### src/rtl/if_fetch.sv
// if_fetch: byte-serial instruction fetch, assembling four little-endian bytes into one word for IF/ID
// Ports:
//   clk_in, rst_in (async, active-low), rdy_in (global freeze when low)
//   pc_in, branch_flush_in, stall_in[1] (hold IF output)
//   mem_req_out, mem_addr_out, mem_byte_valid_in, mem_byte_in (byte-read memory port)
//   if_stall_req_out, inst_out, inst_pc_out, inst_valid_out (to stall control and IF/ID)
module if_fetch #(
    parameter logic [31:0] NOP_INST = 32'h00000013
) (
    input  logic        clk_in,
    input  logic        rst_in,
    input  logic        rdy_in,
    input  logic [31:0] pc_in,
    input  logic        branch_flush_in,
    input  logic [5:0]  stall_in,
    output logic        mem_req_out,
    output logic [31:0] mem_addr_out,
    input  logic        mem_byte_valid_in,
    input  logic [7:0]  mem_byte_in,
    output logic        if_stall_req_out,
    output logic [31:0] inst_out,
    output logic [31:0] inst_pc_out,
    output logic        inst_valid_out
);
    typedef enum logic [1:0] {IDLE, BUSY, HOLD} state_t;
    state_t      state_q, state_d;
    logic [1:0]  cnt_q, cnt_d;
    logic [31:0] base_q, base_d;
    logic [31:0] data_q, data_d;
    logic        unused_stall;
    assign unused_stall = ^{stall_in[5:2], stall_in[0]};
    always_ff @(posedge clk_in or negedge rst_in) begin
        if (!rst_in) begin
            state_q <= IDLE;
            cnt_q   <= '0;
            base_q  <= '0;
            data_q  <= '0;
        end else begin
            state_q <= state_d;
            cnt_q   <= cnt_d;
            base_q  <= base_d;
            data_q  <= data_d;
        end
    end
    // Flush outranks every state transition, including the 4th byte and a stalled HOLD.
    always_comb begin
        state_d = state_q;
        cnt_d   = cnt_q;
        base_d  = base_q;
        data_d  = data_q;
        if (rdy_in) begin
            if (branch_flush_in) begin
                state_d = IDLE;
                cnt_d   = '0;
            end else begin
                case (state_q)
                    IDLE: begin
                        base_d  = pc_in;
                        cnt_d   = '0;
                        state_d = BUSY;
                    end
                    BUSY: if (mem_byte_valid_in) begin
                        data_d[{cnt_q, 3'b000} +: 8] = mem_byte_in;
                        cnt_d = cnt_q + 2'd1;
                        if (cnt_q == 2'd3) state_d = HOLD;
                    end
                    HOLD: if (!stall_in[1]) state_d = IDLE;
                    default: state_d = IDLE;
                endcase
            end
        end
    end
    assign mem_req_out      = state_q == BUSY;
    assign mem_addr_out     = base_q + {30'd0, cnt_q};
    // IDLE always launches a fetch when ready and not flushed, so that cycle already stalls the front end.
    assign if_stall_req_out = (state_q == BUSY) |
                              ((state_q == IDLE) & rst_in & rdy_in & ~branch_flush_in);
    assign inst_valid_out   = state_q == HOLD;
    assign inst_out         = inst_valid_out ? data_q : NOP_INST;
    assign inst_pc_out      = base_q;
endmodule

### config.mk
export PLATFORM = asap7
export DESIGN_NAME = if_fetch
export DESIGN_NICKNAME = d
export VERILOG_FILES = /design/src/rtl/if_fetch.sv
export SDC_FILE = /design/constraint.sdc
export NUM_CORES = 1
export LEC_CHECK = 0
export ABC_AREA = 1
export BUFFER_PORTS_ARGS = -buffer_cell BUFx2_ASAP7_75t_R
export CORE_UTILIZATION = 40
export CORNER = TC
export DETAILED_ROUTE_END_ITERATION = 8
export GPL_ROUTABILITY_DRIVEN = 1
export PLACE_DENSITY = 0.8
export SETUP_SLACK_MARGIN = 15.0
export SYNTH_ARGS = -nofsm -noshare
export SYNTH_HDL_FRONTEND = slang
export SYNTH_SLANG_ARGS = --single-unit
### constraint.sdc
# times in ps, capacitances in fF
create_clock -name clk_in -period 345 [get_ports clk_in]
set_input_delay 51.75 -clock clk_in [delete_from_list [all_inputs] [get_ports clk_in]]
set_output_delay 51.75 -clock clk_in [all_outputs]
set_load 10 [all_outputs]
==> results of run 1 <==
-- worst paths after layout --
path | start | endpoint
min in group asynchronous | rst_in | inst_pc_out[27]
max reg2reg | state_q[0] | cnt_q[0]
max | inst_pc_out[0] | mem_addr_out[28]
min | mem_byte_in[0] | data_q[24]
min reg2reg | data_q[17] | data_q[17]
max in group asynchronous | rst_in | data_q[9]
-- layer usage --
layer	wire (um)	part of all wire, %
M7	0	0
M6	0	0
M5	56	3.7
M3	741	48
M2	511	33
M4	223	15
-- final cells by class --
| type | instances | area, um2 | share of cell area, % |
|---|---|---|---|
| repair buffers | 183 | 16.32 | 19.10 |
| clock buffers | 12 | 1.400 | 1.639 |
| well taps | 92 | 2.683 | 3.140 |
| multi-input cells | 321 | 32.03 | 37.50 |
| tie cells | 68 | 2.974 | 3.482 |
| clock inverters | 4 | 0.3645 | 0.4267 |
| flip-flops and latches | 68 | 25.78 | 30.18 |
| inverters | 86 | 3.878 | 4.540 |
-- worst max-delay path, stage by stage, from the launching register on --
cell	delay, ps
DFFASRHQNx1	64
NOR2x1	19
FAx1	27
OR2x2	32
NOR2x2	18
NAND2x2	23
NOR2x2	23
NAND2x2	22
NOR2x1	16
XOR2x2	36
BUFx6f	22
-- timing repair --
item | CTS | global route
pin swaps | 10 | 14
setup endpoints to repair | 53 | 53
gates resized for setup | 82 | 22
setup buffers | 8 | 6
-- Yosys cell counts (all sizes together), types with 2 or more instances --
master / number
NOR3: 2
OAI21: 2
NOR2: 44
BUF: 24
AND3: 70
NAND2: 61
XOR2: 27
OA21: 9
DFFASRHQN: 68
AOI21: 3
AO21: 59
INV: 86
OR3: 25
NAND3: 5
AND2: 10
-- cell families (layout without fill, tap and decap cells) --
logic type	Yosys count	in the layout	share of synthesized area, %
simple gates	218	218	31.39
buf+inv	110	285	9.335
compound gates	75	75	11.05
flops	68	68	40.95
xor+xnor	27	27	6.880
fa+ha+maj	1	1	0.3243
other cells	1	68	0.06949
-- sequential cells by signal (all words and copies together), names as in the netlist --
signal       count
cnt_q            2
data_q          32
inst_pc_out     32
state_q          2
-- through the flow --
stage	area [um2]	power (mW)	setup slack, ps	hold slack, ps
final	85.42	1.086	-76.85	11.00
after floorplan	66.28	0.7678	-17.10	30.59
after detailed placement	79.83	0.8811	-21.87	68.95
after CTS	84.62	1.087	-86.53	8.767
after global placement	79.83	0.8794	-19.08	69.25
after global routing	85.42	1.116	-97.51	6.553
-- layout by cell type, fill, tap and decap left out, drive strengths merged --
master     instances
TIEHI             68
AO32               1
NOR2              44
INV               90
AO21              59
AND3              70
FA                 1
AND2              10
NAND2             61
OA21               9
OR3               25
OAI21              2
BUF              195
AOI211             1
XOR2              27
NAND3              5
AOI21              3
DFFASRHQN         68
NOR3               2
OR2                1
-- power by group through the flow --
stage                     Combinational [mW]  Clock (mW)  Sequential [mW]
final                                  0.592       0.169            0.325
after global routing                   0.609       0.178            0.328
after CTS                              0.592       0.171            0.324
after detailed placement               0.550           0            0.331
after global placement                 0.547           0            0.332
after floorplan                        0.442           0            0.326
==> flow_summary_export.csv, run 1 <==
group,metric,value,unit
sta,min_period,421.8,ps
route,ant_nets,0,
route,vias,5209,
die,ios,150,
sta,skew,4.827,ps
route,wirelength,1532,um
power_and_ir_drop,clkPwrFrac,15.5,%
synth,yosysSeqAreaShare,40.95,%
final_layout,area_growth,35.72,%
final_layout,n_antenna_cell,0,
cts,numCtsBuffers,9,
die,core,154.9,um2
global_route,track_usage,8.882,%
global_route,grt_pass1_vias,4848,
power_and_ir_drop,p_sw,525.5,uW
die,start_util,40.63,%
synth,yosys_most_used_dff,"DFFASRHQNx1",
critical_path,critPathArrivalTime,370,ps
die,die_h,14.54,um
critical_path,rrSetupSlack,55,ps
sta,setup_slack,-76.85,ps
cts,h-tree-depth,3,
final_layout,fill_cells,840,
global_route,grt_overflow,0,
synth,synth_cells,500,
route,drcViolationCount,0,
synth,synth_area,62.94,um2
synth,yosys_register_bits,68,
sta,timing.final.crit_share,122.3,%
sta,drv_slew,0,
die,dieArea,211.5,um2
placement,portBuffers,144,
critical_path,crit_path_max_fanout,4,
route,avgRoutedWirePerCell,1.837,um
global_route,top_usage_layer,"M2",
placement,dp.cells,806,
power_and_ir_drop,internal-power,560.3,uW
global_route,grtUsagem2,19.24,%
status,violations,"setup timing",
route,dr.pass1.iters,4,
power_and_ir_drop,swShare,48.39,%
critical_path,startpoint_type,"flip-flop",
global_route,grt_pass1_wl,2383,um
synth,ys_types,25,
sta,rsz0062_at_grt,"true",
hold_path,holdPathStages,2,
synth,avgSynthCellArea,0.1259,um2
synth,ys_warn_count,1,
hold_path,hold_path_class,"input pin to flip-flop",
status,outcome,"complete, but fails checks",
sta,setup_violations,28,
global_route,m4_usage,3.380,%
critical_path,worstPathRequired,293,ps
cts,cts_hold_buf,0,
power_and_ir_drop,p_per_area,12710,mW/mm2
final_layout,drive_gt1_share,35.71,%
global_route,grtUsagem3,17.76,%
power_and_ir_drop,combPwrFrac,54.5,%
placement,place_congestion,0.5636,
cts,cts-root-buf,"BUFx4",
cts,clk_pin_slew,23,ps
die,die_x,14.54,um
sta,relSlewSlack,35.91,%
synth,synth_top_area_share,40.95,%
cts,clock-sinks,68,
cts,clk_latency,64,ps
route,vias_per_cell,6.246,
final_layout,finalCoreUtilization,55.14,%
sta,fmax,2371,MHz
power_and_ir_drop,p_seq_share,30.0,%
critical_path,r2r_cells,7,
sta,worst_pin_slew,205.1,ps
job,cap_violations,0,
final_layout,nets,789,
synth,async_flop_share,100.0,%
placement,hpwl,1153,um
power_and_ir_drop,p_leak,70.70,nW
cts,cts_tree,"done",
sta,finalSetupTns,-1774,ps
critical_path,cp-end-kind,"output port",
synth,netlist.top_cell.by_area,"DFFASRHQNx1",
cts,cts.path.max_buffers,2,
final_layout,layout.cells.non_filler,834,
global_route,grt_max_degree,69,
synth,synthTopCellsByArea,"DFFASRHQNx1 (41%), AND3x1 (9.7%), NAND2x1 (8.3%)",
power_and_ir_drop,vdd_ir_drop_max,2.588,mV
route,drt_iter0_markers,205,
critical_path,critical_path_class,"flip-flop to output port",
sta,timing_hold_violations_final,0,
die,fp-row-count,46,
No activity file was read; power rests on OpenSTA's default activity.
==> run 2: changes to the inputs <==
--- a/config.mk
+++ b/config.mk
@@ -11,7 +11,7 @@
 export CORNER = TC
 export DETAILED_ROUTE_END_ITERATION = 8
 export GPL_ROUTABILITY_DRIVEN = 1
-export PLACE_DENSITY = 0.8
+export PLACE_DENSITY = 0.77
 export SETUP_SLACK_MARGIN = 15.0
 export SYNTH_ARGS = -nofsm -noshare
 export SYNTH_HDL_FRONTEND = slang
==> constraint.sdc (replaced) <==
# times in ps, capacitances in fF
create_clock -name clk_in -period 540 [get_ports clk_in]
set_input_delay 81 -clock clk_in [delete_from_list [all_inputs] [get_ports clk_in]]
set_output_delay 81 -clock clk_in [all_outputs]
set_load 10 [all_outputs]
==> run 2 against run 1 <==
Compared with the run above: hold slack gained 19 ps; count of clock-buffer cells in the layout decreased by 3; via count decreased by 3.7%; wire length up 3.1%; non-clock buffer count shrank 32; clock power shrank 38%; worst setup slack better by 110 ps; first-iteration DRC count is 17% lower; core utilization shrank 3.7 points; global-route usage grew 0.29 points; the flow now finishes without violations; total power down 39%.
==> flow_summary_export.csv, run 2 (same netlist as run 1, synthesis figures left out) <==
group,metric,value,unit
sta,timing.final.crit_share,93.45,%
global_route,grtUsagem3,18.63,%
sta,timing_hold_violations_final,0,
sta,relSlewSlack,31.42,%
die,die_h,14.54,um
global_route,grt_max_degree,45,
final_layout,multiInputGateArea,31.30,um2
route,ant_nets,0,
critical_path,r2r_cells,7,
placement,portBuffers,144,
route,avgRoutedWirePerCell,1.969,um
sta,rsz0062_at_grt,"false",
die,fp-row-count,46,
die,core,154.9,um2
critical_path,worstPathRequired,459,ps
route,drt_iter0_markers,170,
global_route,m4_usage,3.174,%
die,ios,150,
global_route,grtUsagem2,19.76,%
placement,hpwl,1206,um
critical_path,critPathArrivalTime,424,ps
cts,cts-root-buf,"BUFx4",
cts,clk_pin_slew,27,ps
critical_path,r2r_start,"state_q[1]",
route,drt-m2-wl,571,um
cts,clk_latency,64,ps
power_and_ir_drop,p_leak,57.96,nW
final_layout,nets,757,
critical_path,reg2reg_to,"cnt_q[1]",
power_and_ir_drop,vdd_ir_drop_max,1.830,mV
final_layout,drive_gt1_share,31.27,%
critical_path,critical_path_class,"flip-flop to output port",
route,wirelength,1579,um
sta,skew,4.645,ps
global_route,top_usage_layer,"M2",
critical_path,crit_path_max_fanout,5,
status,outcome,"finished, final reports clean",
sta,fmax,1982,MHz
final_layout,area_growth,26.68,%
cts,clock-sinks,68,
sta,setup_violations,0,
cts,cts.path.max_buffers,2,
job,cap_violations,0,
route,vias,5014,
final_layout,layout_common_cells,"BUFx2 (144), INVx1 (82), AND3x1 (70), DFFASRHQNx1 (68), TIEHIx1 (68)",
route,m3RoutedLength,766,um
final_layout,fill_cells,825,
final_layout,final_cell_area,79.74,um2
die,dieArea,211.5,um2
critical_path,rrSetupSlack,187,ps
sta,drv_slew,0,
hold_path,hold_path_class,"input pin to asynchronous set/reset pin",
sta,finalSetupTns,0,ps
sta,worst_pin_slew,219.4,ps
final_layout,seqCellArea,25.78,um2
cts,h-tree-depth,3,
placement,placed_cell_area,77.45,um2
route,vias_per_cell,6.252,
global_route,grt_pass1_vias,4858,
global_route,track_usage,9.170,%
cts,cts_tree,"done",
cts,cts_hold_buf,0,
critical_path,startpoint_type,"flip-flop",
placement,place_congestion,0.5842,
global_route,grt_pass1_wl,2473,um
final_layout,final_common_cell,"BUFx2",
power_and_ir_drop,p_per_area,8265,mW/mm2
sta,min_period,504.6,ps
route,dr.pass1.iters,4,
die,die_x,14.54,um
route,wl_m4,173,um
critical_path,cp-end-kind,"output port",
route,drcViolationCount,0,
final_layout,n_antenna_cell,0,
die,start_util,40.63,%
cts,numCtsBuffers,9,
global_route,grt_overflow,0,
-- run 2: cell types whose count changed in the layout (fill, tap and decap cells not counted), moves of 3 or more --
cell     delta
BUFx2      +50
BUFx3      -49
BUFx4f     -11
BUFx6f     -23
NAND2x1     +3
NAND2x2     -3
NOR2x1      +4
NOR2x2      -4
-- run 2: worst max-delay path by stage --
| stage | startpoint | endpoint | slack, ps | cells past startpoint |
|---|---|---|---|---|
| 2_1_floorplan | inst_pc_out[1] | mem_addr_out[14] | 105 | 10 |
| 3_5_place_dp | cnt_q[0] | mem_addr_out[28] | 72 | 10 |
| 6_report | cnt_q[1] | mem_addr_out[28] | 35 | 10 |
| 4_1_cts | cnt_q[1] | mem_addr_out[28] | 21 | 10 |
| 5_1_grt | cnt_q[1] | mem_addr_out[28] | 16 | 10 |
| 3_3_place_gp | cnt_q[0] | mem_addr_out[28] | 81 | 10 |
-- run 2: worst max-delay path, cell delays in order (launching register included) --
cell,delay (ps)
DFFASRHQNx1,63
INVx1,25
FAx1,40
OR2x2,35
NOR2x2,21
NAND2x2,25
NOR2x2,24
NAND2x1,31
NOR2x1,21
XOR2x2,35
BUFx2,36
-- run 2: power breakdown --
group,internal (mW),total [mW],leakage [nW],switching (mW)
Sequential,0.179,0.208,12.3,0.0292
Combinational,0.102,0.346,43.7,0.244
Clock,0.0382,0.104,1.96,0.0660
-- run 2: metrics by stage --
step	worst slack [ps]	power, mW	instances	hold WS (ps)	utilization [%]
after detailed placement	71.63	0.5583	784	69.23	49.99
after global placement	80.55	0.5556	784	69.40	49.99
after global routing	15.72	0.6792	802	28.60	51.47
final	35.39	0.6590	802	30.04	51.47
after floorplan	105.5	0.4884	567	59.84	-
after CTS	21.27	0.6615	802	31.76	51.43
-- run 2: what timing repair did --
item	CTS	global route
setup buffers	2	0
setup endpoints to repair	4	2
resized for setup	0	1
-- run 2: cell type report --
| class | count | area share (%) |
|---|---|---|
| Tie cell | 68 | 3.730 |
| Timing Repair Buffer | 151 | 13.93 |
| Clock buffer | 9 | 1.152 |
| Inverter | 86 | 4.809 |
| Tap cell | 92 | 3.364 |
| Multi-Input combinational cell | 321 | 39.26 |
| Sequential cell | 68 | 32.33 |
| Clock inverter | 7 | 1.426 |
-- run 2: layer usage --
metal  share of wire (%)  vias up
M6                     0        0
M5                   4.2        0
M7                     0        -
M2                    36     2663
M1                     -     1912
M3                    49      363
M4                    11       76
==> run 3: changes to the inputs <==
--- a/config.mk
+++ b/config.mk
@@ -9,6 +9,7 @@
 export BUFFER_PORTS_ARGS = -buffer_cell BUFx2_ASAP7_75t_R
 export CORE_UTILIZATION = 40
 export CORNER = TC
+export CTS_BUF_LIST = BUFx8_ASAP7_75t_R
 export DETAILED_ROUTE_END_ITERATION = 8
 export GPL_ROUTABILITY_DRIVEN = 1
 export PLACE_DENSITY = 0.77
==> run 3 against run 2 <==
Compared with the run above: wire length grew 0.51%; register-to-register slack is essentially flat; first-iteration DRC count shrank 14%; core utilization grew 0.38 points; sequential share of layout area shrank 0.23 points; highest routed layer unchanged; sequential power is essentially flat; combinational power is essentially flat; worst setup slack gained 3.7 ps.
==> flow_summary_export.csv, run 3 (same netlist as run 1, synthesis figures left out) <==
group,metric,value,unit
final_layout,layout_common_cells,"BUFx2 (144), INVx1 (81), AND3x1 (70), DFFASRHQNx1 (68), TIEHIx1 (68)",
placement,portBuffers,144,
critical_path,rrSetupSlack,187,ps
critical_path,critPathCapture,"mem_addr_out[28]",
final_layout,layout.cells.non_filler,801,
sta,finalSetupTns,0,ps
sta,whs,42.12,ps
sta,timing.final.crit_share,92.76,%
power_and_ir_drop,clkPwrFrac,19.4,%
placement,place_congestion,0.5842,
critical_path,r2r_start,"state_q[1]",
sta,min_period,500.9,ps
critical_path,crit_top_cell,"NOR2x2",
route,avgRoutedWirePerCell,1.981,um
route,vias,5047,
critical_path,path_delay_family,"simple AND/OR/NAND/NOR gates",
cts,clk_latency,55,ps
critical_path,worstSetupStartpoint,"cnt_q[1]",
cts,h-tree-depth,3,
global_route,track_usage,9.176,%
power_and_ir_drop,vdd_ir_drop_max,2.224,mV
critical_path,r2r_cells,7,
power_and_ir_drop,p_sw,342.3,uW
final_layout,nets,756,
route,drcViolationCount,0,
route,wirelength,1587,um
power_and_ir_drop,p_per_area,8581,mW/mm2
power_and_ir_drop,internal-power,346.9,uW
critical_path,cp-end-kind,"output port",
critical_path,critPathArrivalTime,420,ps
global_route,grt_max_degree,45,
sta,worst_pin_slew,221.8,ps
critical_path,cp.depth,10,
route,drt_iter0_markers,146,
route,dr.pass1.iters,4,
final_layout,area_growth,27.61,%
power_and_ir_drop,p_leak,58.88,nW
placement,hpwl,1206,um
route,ant_nets,0,
hold_path,hold_path_class,"input pin to asynchronous set/reset pin",
power_and_ir_drop,p_seq_share,30.4,%
route,vias_per_cell,6.301,
final_layout,n_antenna_cell,0,
sta,rsz0062_at_grt,"false",
sta,fmax,1996,MHz
cts,numCtsBuffers,9,
global_route,grt_pass1_wl,2474,um
placement,dp.cells,784,
critical_path,crit_slowest_cell,"DFFASRHQNx1",
die,start_util,40.63,%
final_layout,drive_gt1_share,31.31,%
sta,relSlewSlack,30.68,%
die,dieArea,211.5,um2
final_layout,final_cell_area,80.32,um2
cts,cts.path.max_buffers,2,
critical_path,critical_path_class,"flip-flop to output port",
critical_path,worstPathRequired,459,ps
critical_path,crit_path_max_incr_delay,74,ps
sta,timing_hold_violations_final,0,
die,ios,150,
placement,placed_cell_area,77.45,um2
final_layout,final_common_cell,"BUFx2",
critical_path,crit_chain,"INVx2 > FAx1 > OR2x2 > NOR2x2 > NAND2x2 > NOR2x2 > NAND2x1 > NOR2x1 > XOR2x2 > BUFx2",
sta,drv_slew,0,
job,cap_violations,0,
cts,cts-root-buf,"BUFx8",
critical_path,critPathBufInv,2,
die,die_h,14.54,um
sta,skew,4.011,ps
status,outcome,"finished, final reports clean",
sta,setup_violations,0,
critical_path,startpoint_type,"flip-flop",
cts,clock-sinks,68,
die,core,154.9,um2
power_and_ir_drop,combPwrFrac,50.3,%
critical_path,reg2reg_to,"cnt_q[1]",
die,die_x,14.54,um
global_route,grt_overflow,0,
cts,cts_hold_buf,0,
global_route,grt_pass1_vias,4862,
cts,cts_tree,"done",
critical_path,crit_path_max_fanout,5,
power_and_ir_drop,swShare,49.66,%
die,fp-row-count,46,
cts,clk_pin_slew,18,ps
[run 3: cell count changes in the layout (fill, tap and decap cells not counted)]
cell	before	now
BUFx4	9	0
BUFx3	7	6
INVx1	82	81
INVx2	3	4
BUFx8	0	9
[run 3: worst min path at each step]
stage                           end  slack (ps)  cells after the start
floorplan                  cnt_q[0]          60                      0
global placement          data_q[5]          69                      2
detailed placement       data_q[10]          69                      2
CTS                 inst_pc_out[15]          45                      1
global route        inst_pc_out[15]          43                      1
finish              inst_pc_out[15]          42                      1
[run 3: metrics by stage]
step	power, mW	utilization [%]	setup WS (ps)
detailed placement	0.5583	49.99	71.63
floorplan	0.4884	-	105.5
finish	0.6892	51.84	39.07
global route	0.7090	51.84	22.24
global placement	0.5556	49.99	80.55
CTS	0.6911	51.80	15.83
[run 3: timing repair]
action,4_1_cts,5_1_grt
setup buffers,1,0
resized for setup,0,2
setup endpoints to repair,2,4
[run 3: layout make-up]
type                            instances  area, um2
Fill cell                             829      74.61
Multi-Input combinational cell        321      31.30
Sequential cell                        68      25.78
Timing Repair Buffer                  150      11.02
Inverter                               86      3.849
Tie cell                               68      2.974
Tap cell                               92      2.683
Clock buffer                            9      1.575
Clock inverter                          7      1.137
[run 3: power groups by stage]
| stage | combinational (mW) | clock, mW | sequential [mW] |
|---|---|---|---|
| after detailed placement | 0.345 | 0 | 0.213 |
| after global routing | 0.357 | 0.140 | 0.212 |
| after floorplan | 0.280 | 0 | 0.208 |
| final | 0.346 | 0.133 | 0.209 |
| after CTS | 0.347 | 0.135 | 0.210 |
| after global placement | 0.343 | 0 | 0.213 |
[run 3: routing by layer]
| layer | wire, um | global-route usage, % |
|---|---|---|
| M2 | 574 | 19.75 |
| M4 | 177 | 3.681 |
| M5 | 59 | 2.702 |
| M6 | 0 | 0 |
| M3 | 775 | 18.63 |
| M7 | 0 | 0 |
